$ cat config.mk
export PLATFORM = asap7
export DESIGN_NAME = alu_rr_arbiter_flat
export DESIGN_NICKNAME = d
export VERILOG_FILES = /design/src/rtl/alu_rr_arbiter_if.sv /design/src/rtl/alu_rr_arbiter.sv /design/src/flat_wrapper.sv
export SDC_FILE = /design/constraint.sdc
export NUM_CORES = 1
export LEC_CHECK = 0
export BUFFER_PORTS_ARGS = -buffer_cell BUFx3_ASAP7_75t_R
export CAP_MARGIN = 30
export CORE_MARGIN = 1
export CORE_UTILIZATION = 53
export CORNER = BC
export DETAILED_ROUTE_END_ITERATION = 10
export PLACE_DENSITY_LB_ADDON = 0.25
export SYNTH_ARGS = -nofsm -noshare
export SYNTH_HDL_FRONTEND = slang
export SYNTH_SLANG_ARGS = --single-unit
$ cat constraint.sdc
# times in ps, capacitances in fF
create_clock -name clk -period 440 [get_ports clk]
set_input_delay 22 -clock clk [delete_from_list [all_inputs] [get_ports clk]]
set_output_delay 22 -clock clk [all_outputs]
set_load 2 [all_outputs]
$ cat src/rtl/alu_rr_arbiter_if.sv
// ---------------------------------------------------------------------------
// alu_rr_arbiter_if
//   Bundles every bus of the ALU arbiter: the NREQ request channels, the
//   ALU drive/return wires and the single tagged response channel.
//   Clock and reset are not part of the bundle.
//
//   slave  : the arbiter's view (consumes requests and ALU results, drives
//            grants, ALU inputs and the response)
//   master : the environment's view (requesters, response consumer, ALU)
// ---------------------------------------------------------------------------
interface alu_rr_arbiter_if #(
   parameter int NREQ = 4,
   parameter int IDW  = 2
);
   // request side, requester i at [32*i+:32] / [3*i+:3]
   logic [NREQ-1:0]    req_valid;
   logic [NREQ-1:0]    req_ready;
   logic [NREQ*32-1:0] req_a;
   logic [NREQ*32-1:0] req_b;
   logic [NREQ*3-1:0]  req_op;

   // ALU side
   logic [31:0]        alu_a;
   logic [31:0]        alu_b;
   logic [2:0]         alu_sel;
   logic [31:0]        alu_out;
   logic               alu_carry;
   logic               alu_ovf;

   // response side
   logic               rsp_valid;
   logic               rsp_ready;
   logic [IDW-1:0]     rsp_id;
   logic [31:0]        rsp_result;
   logic [3:0]         rsp_flags;   // {zero, neg, carry, ovf}
   logic               rsp_err;

   modport slave (
      input  req_valid, req_a, req_b, req_op,
      input  alu_out, alu_carry, alu_ovf,
      input  rsp_ready,
      output req_ready,
      output alu_a, alu_b, alu_sel,
      output rsp_valid, rsp_id, rsp_result, rsp_flags, rsp_err
   );

   modport master (
      output req_valid, req_a, req_b, req_op,
      output alu_out, alu_carry, alu_ovf,
      output rsp_ready,
      input  req_ready,
      input  alu_a, alu_b, alu_sel,
      input  rsp_valid, rsp_id, rsp_result, rsp_flags, rsp_err
   );
endinterface

$ cat src/rtl/alu_rr_arbiter.sv
// ---------------------------------------------------------------------------
// alu_rr_arbiter
//   Shares one combinational 32-bit ALU (ADD/SUB/OR/AND/SLT) between NREQ
//   requesters. A round-robin pick accepts one request, its operands are
//   registered onto the ALU inputs for one cycle, the result and flags are
//   captured, and they are returned on a single tagged response channel.
//
//   Ports
//     clk  : clock, all state changes on the rising edge
//     rst  : synchronous active-high reset
//     bus  : alu_rr_arbiter_if.slave
//              req_valid/req_ready/req_a/req_b/req_op  request channels
//              alu_a/alu_b/alu_sel -> ALU, alu_out/alu_carry/alu_ovf <- ALU
//              rsp_valid/rsp_ready/rsp_id/rsp_result/rsp_flags/rsp_err
//
//   Op codes: 0 ADD, 1 SUB, 2 OR, 3 AND, 4 SLT (signed); 5..7 illegal.
//   Timing: accept edge -> rsp_valid two cycles later; one op per three
//   cycles at best. IDW must equal clog2(NREQ).
// ---------------------------------------------------------------------------
module alu_rr_arbiter #(
   parameter int NREQ = 4,
   parameter int IDW  = 2
) (
   input  logic            clk,
   input  logic            rst,
   alu_rr_arbiter_if.slave bus
);
   typedef enum logic [1:0] {
      S_IDLE = 2'd0,
      S_EXEC = 2'd1,
      S_RESP = 2'd2
   } state_t;

   localparam logic [IDW:0] NREQ_W = (IDW+1)'(NREQ);

   state_t          state_q, state_d;
   logic [IDW-1:0]  ptr_q, ptr_d;
   logic [31:0]     op_a_q, op_a_d;
   logic [31:0]     op_b_q, op_b_d;
   logic [2:0]      op_sel_q, op_sel_d;
   logic [IDW-1:0]  op_id_q, op_id_d;
   logic [31:0]     rsp_result_q, rsp_result_d;
   logic [3:0]      rsp_flags_q, rsp_flags_d;
   logic            rsp_err_q, rsp_err_d;

   logic [31:0]     req_a_arr  [NREQ];
   logic [31:0]     req_b_arr  [NREQ];
   logic [2:0]      req_op_arr [NREQ];
   logic [IDW-1:0]  cand_idx   [NREQ];
   logic [NREQ-1:0] cand_valid;

   logic            grant_found;
   logic [IDW-1:0]  grant_id;
   logic [NREQ-1:0] grant_onehot;
   logic [NREQ-1:0] req_ready_d;
   logic [IDW:0]    id_inc;
   logic            op_legal;
   logic            op_arith;

   // Per-requester unpacking, plus the round-robin candidate list:
   // candidate k is requester (ptr + k) mod NREQ, so candidate 0 is the
   // highest-priority slot. The explicit wrap keeps indices >= NREQ out of
   // the scan when NREQ is not a power of two.
   genvar gi;
   generate
      for (gi = 0; gi < NREQ; gi++) begin : g_req
         logic [IDW:0] slot_sum;

         assign req_a_arr[gi]  = bus.req_a[32*gi +: 32];
         assign req_b_arr[gi]  = bus.req_b[32*gi +: 32];
         assign req_op_arr[gi] = bus.req_op[3*gi +: 3];

         assign slot_sum       = {1'b0, ptr_q} + (IDW+1)'(gi);
         assign cand_idx[gi]   = (slot_sum >= NREQ_W) ? IDW'(slot_sum - NREQ_W)
                                                      : slot_sum[IDW-1:0];
         assign cand_valid[gi] = |(bus.req_valid & (NREQ'(1) << cand_idx[gi]));
      end
   endgenerate

   // First valid candidate wins.
   always_comb begin
      grant_found = 1'b0;
      grant_id    = '0;
      for (int k = 0; k < NREQ; k++) begin
         if (!grant_found && cand_valid[k]) begin
            grant_found = 1'b1;
            grant_id    = cand_idx[k];
         end
      end
   end

   assign grant_onehot = NREQ'(1) << grant_id;
   assign op_legal     = (op_sel_q <= 3'd4);
   // Carry and overflow mean something only for ADD and SUB.
   assign op_arith     = (op_sel_q <= 3'd1);
   assign id_inc       = {1'b0, op_id_q} + (IDW+1)'(1);

   always_comb begin
      state_d      = state_q;
      ptr_d        = ptr_q;
      op_a_d       = op_a_q;
      op_b_d       = op_b_q;
      op_sel_d     = op_sel_q;
      op_id_d      = op_id_q;
      rsp_result_d = rsp_result_q;
      rsp_flags_d  = rsp_flags_q;
      rsp_err_d    = rsp_err_q;
      req_ready_d  = '0;

      case (state_q)
         S_IDLE: begin
            if (grant_found) begin
               req_ready_d = grant_onehot;
               op_a_d      = req_a_arr[grant_id];
               op_b_d      = req_b_arr[grant_id];
               op_sel_d    = req_op_arr[grant_id];
               op_id_d     = grant_id;
               state_d     = S_EXEC;
            end
         end

         S_EXEC: begin
            // The ALU is still driven with an illegal code for this cycle;
            // whatever it returns is discarded.
            if (op_legal) begin
               rsp_result_d = bus.alu_out;
               rsp_flags_d  = {bus.alu_out == 32'd0,
                               bus.alu_out[31],
                               bus.alu_carry & op_arith,
                               bus.alu_ovf & op_arith};
               rsp_err_d    = 1'b0;
            end else begin
               rsp_result_d = '0;
               rsp_flags_d  = '0;
               rsp_err_d    = 1'b1;
            end
            state_d = S_RESP;
         end

         S_RESP: begin
            // The requester just served drops to lowest priority.
            if (bus.rsp_ready) begin
               ptr_d   = (id_inc >= NREQ_W) ? '0 : id_inc[IDW-1:0];
               state_d = S_IDLE;
            end
         end

         default: begin
            state_d = S_IDLE;
         end
      endcase
   end

   always_ff @(posedge clk) begin
      if (rst) begin
         state_q      <= S_IDLE;
         ptr_q        <= '0;
         op_a_q       <= '0;
         op_b_q       <= '0;
         op_sel_q     <= '0;
         op_id_q      <= '0;
         rsp_result_q <= '0;
         rsp_flags_q  <= '0;
         rsp_err_q    <= 1'b0;
      end else begin
         state_q      <= state_d;
         ptr_q        <= ptr_d;
         op_a_q       <= op_a_d;
         op_b_q       <= op_b_d;
         op_sel_q     <= op_sel_d;
         op_id_q      <= op_id_d;
         rsp_result_q <= rsp_result_d;
         rsp_flags_q  <= rsp_flags_d;
         rsp_err_q    <= rsp_err_d;
      end
   end

   // A grant is never shown while reset is held, even though the state
   // register only clears at the next edge.
   assign bus.req_ready  = rst ? '0 : req_ready_d;
   assign bus.alu_a      = op_a_q;
   assign bus.alu_b      = op_b_q;
   assign bus.alu_sel    = op_sel_q;
   assign bus.rsp_valid  = (state_q == S_RESP);
   assign bus.rsp_id     = op_id_q;
   assign bus.rsp_result = rsp_result_q;
   assign bus.rsp_flags  = rsp_flags_q;
   assign bus.rsp_err    = rsp_err_q;

endmodule

$ cat src/flat_wrapper.sv
// flat-port wrapper written by rule: the top's interface ports become plain ports
module alu_rr_arbiter_flat 
#(
   parameter int NREQ = 4,
   parameter int IDW  = 2
)
  (clk, rst, bus_req_valid, bus_req_a, bus_req_b, bus_req_op, bus_alu_out, bus_alu_carry, bus_alu_ovf, bus_rsp_ready, bus_req_ready, bus_alu_a, bus_alu_b, bus_alu_sel, bus_rsp_valid, bus_rsp_id, bus_rsp_result, bus_rsp_flags, bus_rsp_err);
  alu_rr_arbiter_if #(.NREQ(NREQ), .IDW(IDW)) bus_i ();
  input  logic clk;
  input  logic rst;
  input wire logic [$bits(bus_i.req_valid)-1:0] bus_req_valid;
  input wire logic [$bits(bus_i.req_a)-1:0] bus_req_a;
  input wire logic [$bits(bus_i.req_b)-1:0] bus_req_b;
  input wire logic [$bits(bus_i.req_op)-1:0] bus_req_op;
  input wire logic [$bits(bus_i.alu_out)-1:0] bus_alu_out;
  input wire logic [$bits(bus_i.alu_carry)-1:0] bus_alu_carry;
  input wire logic [$bits(bus_i.alu_ovf)-1:0] bus_alu_ovf;
  input wire logic [$bits(bus_i.rsp_ready)-1:0] bus_rsp_ready;
  output wire logic [$bits(bus_i.req_ready)-1:0] bus_req_ready;
  output wire logic [$bits(bus_i.alu_a)-1:0] bus_alu_a;
  output wire logic [$bits(bus_i.alu_b)-1:0] bus_alu_b;
  output wire logic [$bits(bus_i.alu_sel)-1:0] bus_alu_sel;
  output wire logic [$bits(bus_i.rsp_valid)-1:0] bus_rsp_valid;
  output wire logic [$bits(bus_i.rsp_id)-1:0] bus_rsp_id;
  output wire logic [$bits(bus_i.rsp_result)-1:0] bus_rsp_result;
  output wire logic [$bits(bus_i.rsp_flags)-1:0] bus_rsp_flags;
  output wire logic [$bits(bus_i.rsp_err)-1:0] bus_rsp_err;
  assign bus_i.req_valid = bus_req_valid;
  assign bus_i.req_a = bus_req_a;
  assign bus_i.req_b = bus_req_b;
  assign bus_i.req_op = bus_req_op;
  assign bus_i.alu_out = bus_alu_out;
  assign bus_i.alu_carry = bus_alu_carry;
  assign bus_i.alu_ovf = bus_alu_ovf;
  assign bus_i.rsp_ready = bus_rsp_ready;
  assign bus_req_ready = bus_i.req_ready;
  assign bus_alu_a = bus_i.alu_a;
  assign bus_alu_b = bus_i.alu_b;
  assign bus_alu_sel = bus_i.alu_sel;
  assign bus_rsp_valid = bus_i.rsp_valid;
  assign bus_rsp_id = bus_i.rsp_id;
  assign bus_rsp_result = bus_i.rsp_result;
  assign bus_rsp_flags = bus_i.rsp_flags;
  assign bus_rsp_err = bus_i.rsp_err;
  alu_rr_arbiter #(.NREQ(NREQ), .IDW(IDW)) u_core (.clk(clk), .rst(rst), .bus(bus_i));
endmodule
==> results of run 1 <==
## logic make-up after synthesis
| logic type | count (synthesis) | share of synthesized area, % |
|---|---|---|
| buffers and inverters | 208 | 11.6 |
| AND/OR/NAND/NOR | 229 | 18.5 |
| XOR/XNOR | 1 | 0.145 |
| flip-flops | 109 | 28.8 |
| AO/OA/AOI/OAI | 330 | 40.9 |
## metal layers
layer	GRT usage, %	wire [um]	vias up
M5	8.82	349	4
M1	-	-	4174
M7	0	0	-
M3	28.8	1550	1010
M4	7.68	602	295
M6	0	0	2
M2	30.7	1010	5509
## power by group through the flow
stage / Combinational (W) / Sequential [W] / Clock, W
after floorplan: 0.000379 / 0.000489 / 0
after global placement: 0.000543 / 0.000494 / 0
after detailed placement: 0.000547 / 0.000495 / 0
after CTS: 0.000605 / 0.000480 / 0.000258
after global routing: 0.000632 / 0.000483 / 0.000268
final: 0.000611 / 0.000481 / 0.000260
## repair_timing
item / CTS / global route
resized for setup: 0 / 0
setup endpoints to repair: 0 / 0
hold buffers: 167 / 0
hold endpoints to repair: 102 / 0
## worst max-delay path: stages (launching register included)
cell and delay (ps):
DFFHQNx1_ASAP7_75t_R 73, INVx1_ASAP7_75t_R 24, AO21x1_ASAP7_75t_R 19, AO22x1_ASAP7_75t_R 82
AND3x1_ASAP7_75t_R 32, BUFx3_ASAP7_75t_R 15
## state kept, by name, indices dropped and copies added (netlist names)
register               count
u_core.state_q             2
u_core.bus.alu_b          32
u_core.bus.rsp_id          2
u_core.bus.alu_sel         3
u_core.bus.rsp_flags       4
u_core.ptr_q               2
u_core.bus.rsp_err         1
u_core.bus.alu_a          32
u_core.bus.rsp_result     31
## placed cells by master, fill, tap and decap left out, drive strengths merged, types with 5 or more instances in the layout
master and count:
BUF 608, INV 115, OA31 67, OR4 5, OA211 42, AND3 137
DFFHQN 109, AND2 69, AO22 33, AO21 68, AOI21 69, NOR2 6
AO221 40
## area by class of cell
class	instances	share of cell area [%]
tap	106	1.95
timing repair buffer	596	31.5
multi-input combinational	560	41.6
clock buffer	12	1.18
sequential	109	20.1
inverter	113	3.14
clock inverter	4	0.498
## stage by stage
step	hold WS, ps	worst slack, ps	cell area, um2
detailed placement	40.9	140	143
CTS	1.24	119	158
global route	0.918	108	158
finish	1.66	117	158
global placement	41.2	143	143
floorplan	29.8	240	110
## worst min path at each step
stage	start	to	slack, ps	cells past startpoint
after floorplan	bus_rsp_ready	u_core.state_q[1]	30	2
after global placement	u_core.bus.rsp_err	u_core.bus.rsp_err	41	1
after detailed placement	u_core.bus.rsp_err	u_core.bus.rsp_err	41	1
after CTS	bus_alu_ovf	u_core.bus.rsp_flags[0]	1	4
after global routing	bus_alu_ovf	u_core.bus.rsp_flags[0]	0.9	4
final	bus_alu_ovf	u_core.bus.rsp_flags[0]	2	4
==> impl_table.tex, run 1 <==
\begin{tabular}{lr}
\hline
Metric & Value \\
\hline
\multicolumn{2}{l}{\textbf{Floorplan}} \\
Total core area & 206 um2 \\
Die boundary height & between 15 and 20 um \\
I/O Pins & 420 \\
Starting Density & a little over half \\
Area enclosed by the die boundary & 270 um2 \\
Die span in x & about 16 um \\
Standard-cell rows & 53 \\
\multicolumn{2}{l}{\textbf{Cells and area}} \\
Combined area of the multi-input logic cells & 65.9 um2 \\
Relative area change from synthesis to final layout & 43.5\% \\
Sequential Area & 31.8 um2 \\
\# nets final & 1698 \\
Ratio of cells with drive above 1 in the final layout & 57.5\% \\
Fillcell total & 994 \\
Final non-filler cell total & 1500 \\
Util after Layout & 77.0\% \\
Diodes inserted & 0 \\
\multicolumn{2}{l}{\textbf{Routing}} \\
Remaining antenna violation count & 0 \\
DR vias & about 11000 \\
Detailed-routing iteration count for the pre-antenna-repair pass & 4 \\
Sum of routed wire length over all layers & 3.51 mm \\
DRC marker count from the first detailed-route iteration & 312 \\
DRC violations left & 0 \\
Routed length per placed instance & around 2.3 um \\
Number of vias per cell & approximately 7.3 \\
\multicolumn{2}{l}{\textbf{Power}} \\
Switching component of the power & 0.000438 W \\
Part of the power in combinational logic & 45.2\% \\
Max rail drop VDD & 0.00289 V \\
Leakage & 95.8 nW \\
Share of total power consumed by net switching & 32.4\% \\
Relative contribution of sequential cells to total power & 35.6\% \\
Clock network fraction of design power & 19.2\% \\
Overall power & 0.00135 W \\
Power Dens Cells & 8540 mW/mm2 \\
P\_int & 0.000913 W \\
\multicolumn{2}{l}{\textbf{Critical path}} \\
Req. time, crit path & 418 ps \\
Sort of element at the start of the critical path & flop \\
Largest fanout on the critical path & 29 \\
Setup slack of the worst register-to-register path & around 120 ps \\
Data arrival time at the worst-slack endpoint & 301 ps \\
Launch point of the worst reg-to-reg path & u\_core.ptr\_q[1] \\
Worst r2r path cells & 6 \\
Capturing instance or port of the critical path & bus\_req\_ready[2] \\
Element type at the critical path end & primary output \\
Worst setup path class & reg -> out \\
R2R Path End & u\_core.bus.alu\_a[8] \\
Setup crit start & u\_core.ptr\_q[1] \\
\multicolumn{2}{l}{\textbf{Clocking}} \\
Number of clock sinks & between 100 and 150 \\
TritonCTS clock tree & done \\
CTS H-tree depth & 3 \\
Max clock buf depth & 2 \\
CTS Root Buffer Type & BUFx4\_ASAP7\_75t\_R \\
Clock slew at the register clock pins of the worst setup and hold paths & between 20 and 25 ps \\
Worst-skew pair later-pin latency & 51 ps \\
Count of buffers added by post-CTS timing repair for setup & 0 \\
Number of CTS-inserted buffers & 9 \\
\multicolumn{2}{l}{\textbf{STA}} \\
Worst Max-Slew Pin Slew & roughly 190 ps \\
Period utilisation layout & about 74\% \\
Number of failing hold endpoints at the final stage & 0 \\
Sum Neg Setup Slack & 0 ps \\
Relative slew slack & 40.7\% \\
Tmin final & roughly 320 ps \\
Setup repair after global routing missed its margin & false \\
Clock tree skew after final layout & roughly 3.5 ps \\
Setup violators final & 0 \\
Final-report max-slew violation count & 0 \\
Maximum frequency from static timing analysis & 3090 MHz \\
\multicolumn{2}{l}{\textbf{Placement}} \\
Dpl cells & 1317 \\
Placed wire-length estimate after detailed placement & 2.44 mm \\
Total of buffers placed on input and output ports & 419 \\
GPL Wtd Cong & 0.600 \\
\multicolumn{2}{l}{\textbf{Synth}} \\
Primary FF master, synth & DFFHQNx1\_ASAP7\_75t\_R \\
Area share of the largest cell type after synthesis & between 20\% and 30\% \\
Proportion of register bits with asynchronous set or reset after synthesis & 0\% \\
List of most frequent post-synthesis cells & 137 x AND3x1\_ASAP7\_75t\_R, 111 x INVx1\_ASAP7\_75t\_R, 109 x DFFHQNx1\_ASAP7\_75t\_R, 69 x AOI21x1\_ASAP7\_75t\_R \\
Mapped cell area & around 110 um2 \\
Register bit count reported by yosys & between 100 and 150 \\
Post-synthesis sequential area ratio & 28.8\% \\
Syn Inst Count & about 880 \\
Total number of yosys warnings & 1 \\
Post-Syn Nets & 1186 \\
Post-synthesis cell type count & 33 \\
Cell taking the most area after synthesis & DFFHQNx1\_ASAP7\_75t\_R \\
Most instantiated library cell after synthesis & AND3x1\_ASAP7\_75t\_R \\
Ranking of synthesized cells by area & DFFHQNx1\_ASAP7\_75t\_R 29\%, OA31x2\_ASAP7\_75t\_R 13\%, AND3x1\_ASAP7\_75t\_R 11\% \\
Syn avg cell area & 0.126 um2 \\
\multicolumn{2}{l}{\textbf{GRT}} \\
Wire length of the first global-routing pass & 5.24 mm \\
Pin count of the biggest net entering global routing & 104 \\
Total Routing Usage GR & around 15\% \\
Vias in the first global route & approximately 10000 \\
GRT Residual Overflow & 0 \\
\multicolumn{2}{l}{\textbf{Outcome}} \\
Outcome & finished clean \\
\multicolumn{2}{l}{\textbf{Job}} \\
Maximum Capacitance Violations & 0 \\
\multicolumn{2}{l}{\textbf{Min path}} \\
HP Class & in -> reg \\
\hline
\end{tabular}
(Power assumes the default switching activity.)
==> run 2, diff against run 1 <==
--- a/config.mk
+++ b/config.mk
@@ -5,10 +5,11 @@
 export SDC_FILE = /design/constraint.sdc
 export NUM_CORES = 1
 export LEC_CHECK = 0
+export ABC_AREA = 1
 export BUFFER_PORTS_ARGS = -buffer_cell BUFx3_ASAP7_75t_R
 export CAP_MARGIN = 30
 export CORE_MARGIN = 1
-export CORE_UTILIZATION = 53
+export CORE_UTILIZATION = 45
 export CORNER = BC
 export DETAILED_ROUTE_END_ITERATION = 10
 export PLACE_DENSITY_LB_ADDON = 0.25
==> constraint.sdc (replaced) <==
# times in ps, capacitances in fF
create_clock -name clk -period 294 [get_ports clk]
set_input_delay 14.7 -clock clk [delete_from_list [all_inputs] [get_ports clk]]
set_output_delay 14.7 -clock clk [all_outputs]
set_load 2 [all_outputs]
==> run 2 against run 1 <==
  * The run now ends with hold timing, setup timing unresolved
  * Worst hold slack got worse by 3.2 ps
  * Flip-flop and latch count did not move
  * Synthesized area is 8.4% higher
  * Clock power up 37%
  * Clock-buffer cell count shrank 3
  * Sequential power up 63%
  * Non-clock buffer count grew 445
  * Register-to-register slack worse by 140 ps
  * Die area increased by 24%
  * Wire length increased by 46%
  * Via count grew 31%
  * Synthesized cell count grew 25%
  * Critical endpoint is now bus_req_ready[0]
==> impl_table.tex, run 2 <==
\begin{tabular}{lr}
\hline
Metric & Value \\
\hline
\multicolumn{2}{l}{\textbf{Outcome}} \\
Outcome & complete, but fails checks \\
Violations in the final reports & hold timing, setup timing \\
\multicolumn{2}{l}{\textbf{Clocking}} \\
TritonCTS clock tree & done \\
Number of CTS-inserted buffers & 9 (unchanged) \\
Clock slew at the register clock pins of the worst setup and hold paths & 32 ps (+7 ps) \\
CTS Root Buffer Type & BUFx4\_ASAP7\_75t\_R \\
Max clock buf depth & 2 (unchanged) \\
Number of clock sinks & 109 (unchanged) \\
Worst-skew pair later-pin latency & 55 ps (+4 ps) \\
CTS H-tree depth & 3 (unchanged) \\
\multicolumn{2}{l}{\textbf{GRT}} \\
Vias in the first global route & 12221 (+17\%) \\
Wire length of the first global-routing pass & 6.08 mm (+16\%) \\
Total Routing Usage GR & 13.9\% (-1.4 points) \\
Pin count of the biggest net entering global routing & 51 (-51\%) \\
GRT Residual Overflow & 0 (unchanged) \\
\multicolumn{2}{l}{\textbf{Routing}} \\
Routed length per placed instance & 2.34 um (about the same) \\
Number of vias per cell & 6.58 (-10\%) \\
Remaining antenna violation count & 0 (unchanged) \\
Detailed-routing iteration count for the pre-antenna-repair pass & 4 (unchanged) \\
M3 layer wire length in the routed design & 2.57 mm (+66\%) \\
Top routing layer used & M5 \\
M4 routed WL & 727 um (+21\%) \\
DRC violations left & 0 (unchanged) \\
DR vias & 14434 (+31\%) \\
Detailed-routing wirelength on M2 & 1.48 mm (+46\%) \\
Sum of routed wire length over all layers & 5.14 mm (+46\%) \\
DRC marker count from the first detailed-route iteration & 231 (-26\%) \\
\multicolumn{2}{l}{\textbf{Critical path}} \\
Data arrival time at the worst-slack endpoint & 296 ps (-5 ps) \\
Largest fanout on the critical path & 16 (-45\%) \\
Element type at the critical path end & primary output \\
Worst setup path class & reg -> out \\
Sort of element at the start of the critical path & flop \\
Req. time, crit path & 279 ps (-139 ps) \\
\multicolumn{2}{l}{\textbf{STA}} \\
Maximum frequency from static timing analysis & 3220 MHz \\
Relative slew slack & 47.1\% (+6.5 points) \\
Clock tree skew after final layout & 6.25 ps (+2.77 ps) \\
Final worst-path setup slack & -16.7 ps (-133 ps) \\
Final-report max-slew violation count & 0 (unchanged) \\
Period utilisation layout & 106\% \\
Setup violators final & 60 (+60) \\
Tmin final & 311 ps \\
Number of failing hold endpoints at the final stage & 2 (+2) \\
Worst Max-Slew Pin Slew & 169 ps (-20.6 ps) \\
Setup repair after global routing missed its margin & true \\
Hold Worst Slack & -1.50 ps (-3.16 ps) \\
\multicolumn{2}{l}{\textbf{Synth}} \\
Post-synthesis cell type count & 28 (-15\%) \\
Most instantiated library cell after synthesis & NAND2x1\_ASAP7\_75t\_R \\
Total number of yosys warnings & 1 (unchanged) \\
Proportion of register bits with asynchronous set or reset after synthesis & 0\% (unchanged) \\
Register bit count reported by yosys & 109 (unchanged) \\
Post-synthesis sequential area ratio & 26.6\% (-2.2 points) \\
Mapped cell area & 120 um2 (+8.4\%) \\
Cell taking the most area after synthesis & DFFHQNx1\_ASAP7\_75t\_R \\
Syn Inst Count & 1092 (+25\%) \\
List of most frequent post-synthesis cells & 260 x NAND2x1\_ASAP7\_75t\_R, 180 x AOI21x1\_ASAP7\_75t\_R, 171 x INVx1\_ASAP7\_75t\_R, 109 x DFFHQNx1\_ASAP7\_75t\_R, 81 x NOR2x1\_ASAP7\_75t\_R \\
Syn avg cell area & 0.110 um2 (-13\%) \\
Area share of the largest cell type after synthesis & 26.6\% (-2.2 points) \\
Ranking of synthesized cells by area & DFFHQNx1\_ASAP7\_75t\_R 27\%, NAND2x1\_ASAP7\_75t\_R 19\%, AOI21x1\_ASAP7\_75t\_R 18\% \\
Primary FF master, synth & DFFHQNx1\_ASAP7\_75t\_R \\
Post-Syn Nets & 1401 (+18\%) \\
\multicolumn{2}{l}{\textbf{Power}} \\
Max rail drop VDD & 0.00560 V (+94\%) \\
Leakage & 138 nW (+44\%) \\
Power Dens Cells & 14100 mW/mm2 (+65\%) \\
Overall power & 0.00299 W (+120\%) \\
\multicolumn{2}{l}{\textbf{Placement}} \\
Placed wire-length estimate after detailed placement & 2.76 mm (+13\%) \\
GPL Wtd Cong & 0.589 (-1.8\%) \\
Total of buffers placed on input and output ports & 419 (unchanged) \\
\multicolumn{2}{l}{\textbf{Cells and area}} \\
Combined area of the multi-input logic cells & 76.5 um2 (+16\%) \\
Sequential Area & 31.8 um2 (unchanged) \\
Fillcell total & 917 (-7.7\%) \\
Ratio of cells with drive above 1 in the final layout & 57.5\% (+0.082 points) \\
Diodes inserted & 0 (unchanged) \\
Most common cell after layout, fill and taps aside & BUFx2\_ASAP7\_75t\_R \\
\# nets final & 2379 (+40\%) \\
Most frequent cells in the layout & 514 x BUFx2\_ASAP7\_75t\_R, 467 x BUFx3\_ASAP7\_75t\_R, 216 x NAND2x1\_ASAP7\_75t\_R \\
Relative area change from synthesis to final layout & 77.8\% \\
\multicolumn{2}{l}{\textbf{Floorplan}} \\
I/O Pins & 420 (unchanged) \\
Die span in x & 18.3 um (+11\%) \\
Die boundary height & 18.3 um (+11\%) \\
Total core area & 263 um2 (+28\%) \\
Standard-cell rows & 60 (+13\%) \\
Area enclosed by the die boundary & 335 um2 (+24\%) \\
Starting Density & 45.4\% (-8.2 points) \\
\multicolumn{2}{l}{\textbf{Min path}} \\
HP Class & in -> reg \\
\multicolumn{2}{l}{\textbf{Job}} \\
Maximum Capacitance Violations & 0 (unchanged) \\
\hline
\end{tabular}
[run 2: cell types whose count changed after synthesis, sizes merged, moves of 10 or more]
cell / before / now
INV: 113 / 174
AO221: 40 / 0
NOR2: 6 / 83
AOI21: 69 / 180
OA31: 67 / 0
BUF: 95 / 75
OA211: 42 / 3
AND3: 137 / 5
AND2: 69 / 36
NAND2: 4 / 261
NAND3: 1 / 11
OA21: 4 / 32
[run 2: stage by stage]
stage / cell area (um2) / setup TNS, ps / setup WS [ps] / std cells / utilization (%)
6_report: 213 / -556 / -16.7 / 2195 / 80.8
5_1_grt: 213 / -1256 / -26.3 / 2195 / 80.8
4_1_cts: 188 / -196 / -11.5 / 1971 / 71.4
3_5_place_dp: 159 / -6.72 / -1.57 / 1606 / 60.4
3_3_place_gp: 159 / 0 / 3.77 / 1606 / 60.4
2_1_floorplan: 120 / 0 / 23.0 / 1092 / -
[run 2: cells by family (layout without fill, tap and decap cells)]
family,count (synthesis),in the layout,synth area share [%]
and+or+nand+nor,411,412,31.2
DFF,109,109,26.6
AOI/OAI and AO/OA,322,322,29.7
xor gates and xnor gates,1,1,0.134
buffers and inverters,249,1231,12.4
[run 2: final timing paths]
kind | cells after the start | from | slack, ps | endpoint
worst max-delay path | 12 | u_core.ptr_q[1] | -17 | bus_req_ready[0]
worst min-delay path | 6 | bus_req_b[117] | -2 | u_core.bus.alu_b[21]
worst max register to register | 18 | u_core.ptr_q[1] | -16 | u_core.bus.alu_a[12]
worst min register to register | 2 | u_core.bus.alu_b[0] | 46 | u_core.bus.alu_b[0]
[run 2: cell type report]
class,instances,share of cell area [%]
Clock buffer,9,0.432
Tap cell,120,1.65
Clock inverter,7,0.830
Inverter,174,3.63
Sequential cell,109,14.9
Multi-Input combinational cell,735,36.0
Timing Repair Buffer,1041,42.5
[run 2: timing repair]
action | CTS | global route
setup buffers | 18 | 26
hold buffers | 331 | 183
pin swaps | 9 | 101
cloned | 1 | 17
endpoints found under the hold margin | 105 | 67
gates resized for setup | 8 | 133
endpoints found under the setup margin | 4 | 71
[run 2: power breakdown]
group | internal [W] | total (W) | switching [W]
logic | 0.000914 | 0.00186 | 0.000944
registers | 0.000722 | 0.000783 | 0.0000608
clock network | 0.000106 | 0.000355 | 0.000248
[run 2: per-layer routing]
layer  GRT usage [%]  up-vias
M2              28.6     7270
M7                 0        -
M1                 -     5387
M5              5.71        0
M6                 0        0
M4              6.56      331
M3              27.6     1446
[run 2: critical path, cell delays in order (launching register included)]
cell and delay, ps:
DFFHQNx1_ASAP7_75t_R 46, BUFx6f_ASAP7_75t_R 18, BUFx3_ASAP7_75t_R 16, NAND3x1_ASAP7_75t_R 9
NAND2x1_ASAP7_75t_R 15, NOR2x2_ASAP7_75t_R 16, NAND3x1_ASAP7_75t_R 20, NOR2x1_ASAP7_75t_R 13
BUFx3_ASAP7_75t_R 17, NOR3x2_ASAP7_75t_R 13, BUFx12f_ASAP7_75t_R 19, AND3x1_ASAP7_75t_R 21
BUFx3_ASAP7_75t_R 15
==> run 3, diff against run 2 <==
--- a/config.mk
+++ b/config.mk
@@ -8,8 +8,10 @@
 export ABC_AREA = 1
 export BUFFER_PORTS_ARGS = -buffer_cell BUFx3_ASAP7_75t_R
 export CAP_MARGIN = 30
+export CELL_PAD_IN_SITES_DETAIL_PLACEMENT = 1
+export CELL_PAD_IN_SITES_GLOBAL_PLACEMENT = 1
 export CORE_MARGIN = 1
-export CORE_UTILIZATION = 45
+export CORE_UTILIZATION = 33
 export CORNER = BC
 export DETAILED_ROUTE_END_ITERATION = 10
 export PLACE_DENSITY_LB_ADDON = 0.25
==> run 3 against run 2 <==
  * The flow finishes with violations (setup timing)
  * Sequential power hardly changed
  * Cell area is 0.59% lower
  * Via count is 0.59% lower
  * Setup slack worse by 16 ps
  * Clock-buffer cell count is 1 higher
==> impl_table.tex, run 3 (synthesis results as in run 2) <==
\begin{tabular}{lr}
\hline
Metric & Value \\
\hline
\multicolumn{2}{l}{\textbf{Cells and area}} \\
Most common cell after layout, fill and taps aside & BUFx2\_ASAP7\_75t\_R \\
Diodes inserted & 0 (unchanged) \\
\# nets final & 2381 (+0.084\%) \\
Most frequent cells in the layout & 521 x BUFx2\_ASAP7\_75t\_R, 468 x BUFx3\_ASAP7\_75t\_R, 216 x NAND2x1\_ASAP7\_75t\_R \\
Util after Layout & 58.9\% (-22 points) \\
Ratio of cells with drive above 1 in the final layout & 57.3\% (-0.25 points) \\
Relative area change from synthesis to final layout & 76.8\% \\
Non-Filler Cell Area, Final & 211 um2 (-0.59\%) \\
\multicolumn{2}{l}{\textbf{Critical path}} \\
Worst r2r path cells & 18 (unchanged) \\
Sort of element at the start of the critical path & flop \\
CP max stage cell & DFFHQNx2\_ASAP7\_75t\_R \\
Critical-path cell list & NOR2x2 -> NAND2x1 -> NAND2x1 -> NOR2x1 -> BUFx3 -> AOI21x1 -> BUFx3 -> NOR2x1 -> AOI21x1 -> BUFx3 -> BUFx6f -> BUFx12f -> BUFx12f -> BUFx12f -> NAND2x2 -> AOI21x1 -> NOR2x1 -> AOI21x1 \\
Launch point of the worst reg-to-reg path & u\_core.ptr\_q[0] \\
Largest fanout on the critical path & 8 (-8) \\
Logic depth of the worst setup path including buffers & 18 (+6) \\
Setup crit start & u\_core.ptr\_q[0] \\
CP max stage delay & 63 ps (+17 ps) \\
Req. time, crit path & 339 ps (+60 ps) \\
R2R Path End & u\_core.bus.alu\_a[2] \\
Setup slack of the worst register-to-register path & -33 ps (-17 ps) \\
Capturing instance or port of the critical path & u\_core.bus.alu\_a[2] \\
Sum of buffers and inverters on the critical path & 7 (+2) \\
Family with the most delay on the worst path & buffers and inverters \\
Element type at the critical path end & flop \\
Worst setup path class & reg -> reg \\
Data arrival time at the worst-slack endpoint & 372 ps (+76 ps) \\
Most numerous cell on the critical path & AOI21x1\_ASAP7\_75t\_R \\
\multicolumn{2}{l}{\textbf{Routing}} \\
DR vias & 14349 (-0.59\%) \\
Detailed-routing wirelength on M2 & 1.87 mm (+27\%) \\
Detailed-routing iteration count for the pre-antenna-repair pass & 6 (+2) \\
M4 routed WL & 694 um (-4.5\%) \\
DRC violations left & 0 (unchanged) \\
Number of vias per cell & 6.47 (-1.6\%) \\
Remaining antenna violation count & 0 (unchanged) \\
M3 layer wire length in the routed design & 3.00 mm (+16\%) \\
Routed length per placed instance & 2.66 um (+13\%) \\
Sum of routed wire length over all layers & 5.89 mm (+15\%) \\
DRC marker count from the first detailed-route iteration & 129 (-44\%) \\
\multicolumn{2}{l}{\textbf{Floorplan}} \\
I/O Pins & 420 (unchanged) \\
Standard-cell rows & 70 (+17\%) \\
Starting Density & 33.3\% (-12 points) \\
Area enclosed by the die boundary & 443 um2 (+32\%) \\
Total core area & 359 um2 (+36\%) \\
Die span in x & 21.0 um (+15\%) \\
Die boundary height & 21.0 um (+15\%) \\
\multicolumn{2}{l}{\textbf{Placement}} \\
Placed wire-length estimate after detailed placement & 3.21 mm (+16\%) \\
GPL Wtd Cong & 0.585 (-0.71\%) \\
Total of buffers placed on input and output ports & 419 (unchanged) \\
Placement Cell Area & 160 um2 (+0.68\%) \\
\multicolumn{2}{l}{\textbf{Clocking}} \\
CTS H-tree depth & 3 (unchanged) \\
Clock slew at the register clock pins of the worst setup and hold paths & 28 ps (-5 ps) \\
Worst-skew pair later-pin latency & 54 ps (about the same) \\
Max clock buf depth & 2 (unchanged) \\
CTS Root Buffer Type & BUFx4\_ASAP7\_75t\_R \\
TritonCTS clock tree & done \\
Number of clock sinks & 109 (unchanged) \\
Number of CTS-inserted buffers & 9 (unchanged) \\
\multicolumn{2}{l}{\textbf{Power}} \\
Max rail drop VDD & 0.00431 V (-23\%) \\
Power Dens Cells & 14000 mW/mm2 (-0.55\%) \\
Overall power & 0.00296 W (-1.1\%) \\
Leakage & 137 nW (-0.92\%) \\
\multicolumn{2}{l}{\textbf{STA}} \\
Relative slew slack & 57.9\% (+11 points) \\
Period utilisation layout & 111\% (+5.5 points) \\
Final-report max-slew violation count & 0 (unchanged) \\
Clock tree skew after final layout & 5.07 ps (-1.18 ps) \\
Maximum frequency from static timing analysis & 3060 MHz (-5.0\%) \\
Setup repair after global routing missed its margin & true \\
Tmin final & 327 ps (+16.3 ps) \\
Final worst-path setup slack & -33.0 ps (-16.3 ps) \\
Setup violators final & 70 (+17\%) \\
Sum Neg Setup Slack & -1574 ps (-1018 ps) \\
Worst Max-Slew Pin Slew & 135 ps (-34.5 ps) \\
Number of failing hold endpoints at the final stage & 0 (-2) \\
\multicolumn{2}{l}{\textbf{GRT}} \\
Total Routing Usage GR & 13.0\% (-0.93 points) \\
Pin count of the biggest net entering global routing & 39 (-24\%) \\
Wire length of the first global-routing pass & 7.13 mm (+17\%) \\
Vias in the first global route & 13131 (+7.4\%) \\
GRT Residual Overflow & 0 (unchanged) \\
\multicolumn{2}{l}{\textbf{Min path}} \\
Number of cells traversed by the worst hold path & 6 (unchanged) \\
HP Class & in -> reg \\
\multicolumn{2}{l}{\textbf{Outcome}} \\
Violations in the final reports & setup timing \\
Outcome & complete, but fails checks \\
\multicolumn{2}{l}{\textbf{Job}} \\
Maximum Capacitance Violations & 0 (unchanged) \\
\hline
\end{tabular}
-- run 3: cell types whose count changed in the layout (fill, tap and decap cells not counted), sizes merged --
cell / change
BUF: +4
CKINVDC: -4
INV: +3
NAND2: -1
-- run 3: worst min-delay path by stage --
stage,startpoint,to,slack [ps]
after floorplan,bus_req_a[51],u_core.bus.alu_a[19],29
after global placement,bus_req_b[96],u_core.bus.alu_b[0],41
after detailed placement,bus_req_a[117],u_core.bus.alu_a[21],41
after CTS,bus_req_b[0],u_core.bus.alu_b[0],-14
after global routing,bus_req_a[63],u_core.bus.alu_a[31],-1
final,bus_req_op[4],u_core.bus.alu_sel[1],2
-- run 3: worst register-to-register path, stage delays in order (launching register included) --
cell                  delay, ps
DFFHQNx2_ASAP7_75t_R         63
NOR2x2_ASAP7_75t_R           19
NAND2x1_ASAP7_75t_R          10
NAND2x1_ASAP7_75t_R          16
NOR2x1_ASAP7_75t_R           20
BUFx3_ASAP7_75t_R            19
AOI21x1_ASAP7_75t_R          13
BUFx3_ASAP7_75t_R            16
NOR2x1_ASAP7_75t_R            8
AOI21x1_ASAP7_75t_R          14
BUFx3_ASAP7_75t_R            15
BUFx6f_ASAP7_75t_R           14
BUFx12f_ASAP7_75t_R          16
BUFx12f_ASAP7_75t_R          17
BUFx12f_ASAP7_75t_R          15
NAND2x2_ASAP7_75t_R          11
AOI21x1_ASAP7_75t_R          10
NOR2x1_ASAP7_75t_R           13
AOI21x1_ASAP7_75t_R          10
-- run 3: where the power goes --
| group | total (W) | internal [W] | switching, W |
|---|---|---|---|
| clock network | 0.000323 | 0.0000985 | 0.000224 |
| registers | 0.000784 | 0.000722 | 0.0000619 |
| logic | 0.00185 | 0.000902 | 0.000952 |
| total | 0.00296 | 0.00172 | 0.00124 |
-- run 3: per-stage QoR --
stage / instances / setup slack (ps) / hold slack [ps]
2_1_floorplan: 1092 / 23.0 / 28.9
3_3_place_gp: 1631 / -11.6 / 40.5
3_5_place_dp: 1631 / -14.7 / 41.1
4_1_cts: 2005 / -22.1 / -14.5
5_1_grt: 2217 / -44.1 / -0.954
6_report: 2217 / -33.0 / 1.79
-- run 3: metal layers --
metal  global-route usage, %  part of all wire, %
M4                      6.59                   12
M5                      4.59                  5.6
M6                    0.0575                0.034
M7                         0                    0
M2                      25.2                   32
M3                      27.0                   51
-- run 3: cell type report --
type,instances,area (um2)
timing repair buffer,1044,90.2
fill,3001,148
sequential,109,31.8
tap,140,4.08
clock inverter,6,0.685
clock buffer,10,0.991
multi-input combinational,734,76.0
inverter,174,7.71
-- run 3: what timing repair did --
item                                   4_1_cts  5_1_grt
resized for setup                           34       81
cloned                                       3       10
pin swaps                                   15       87
endpoints found under the hold margin      105       67
setup buffers                               20       21
hold buffers                               336      186
setup endpoints to repair                   71       71
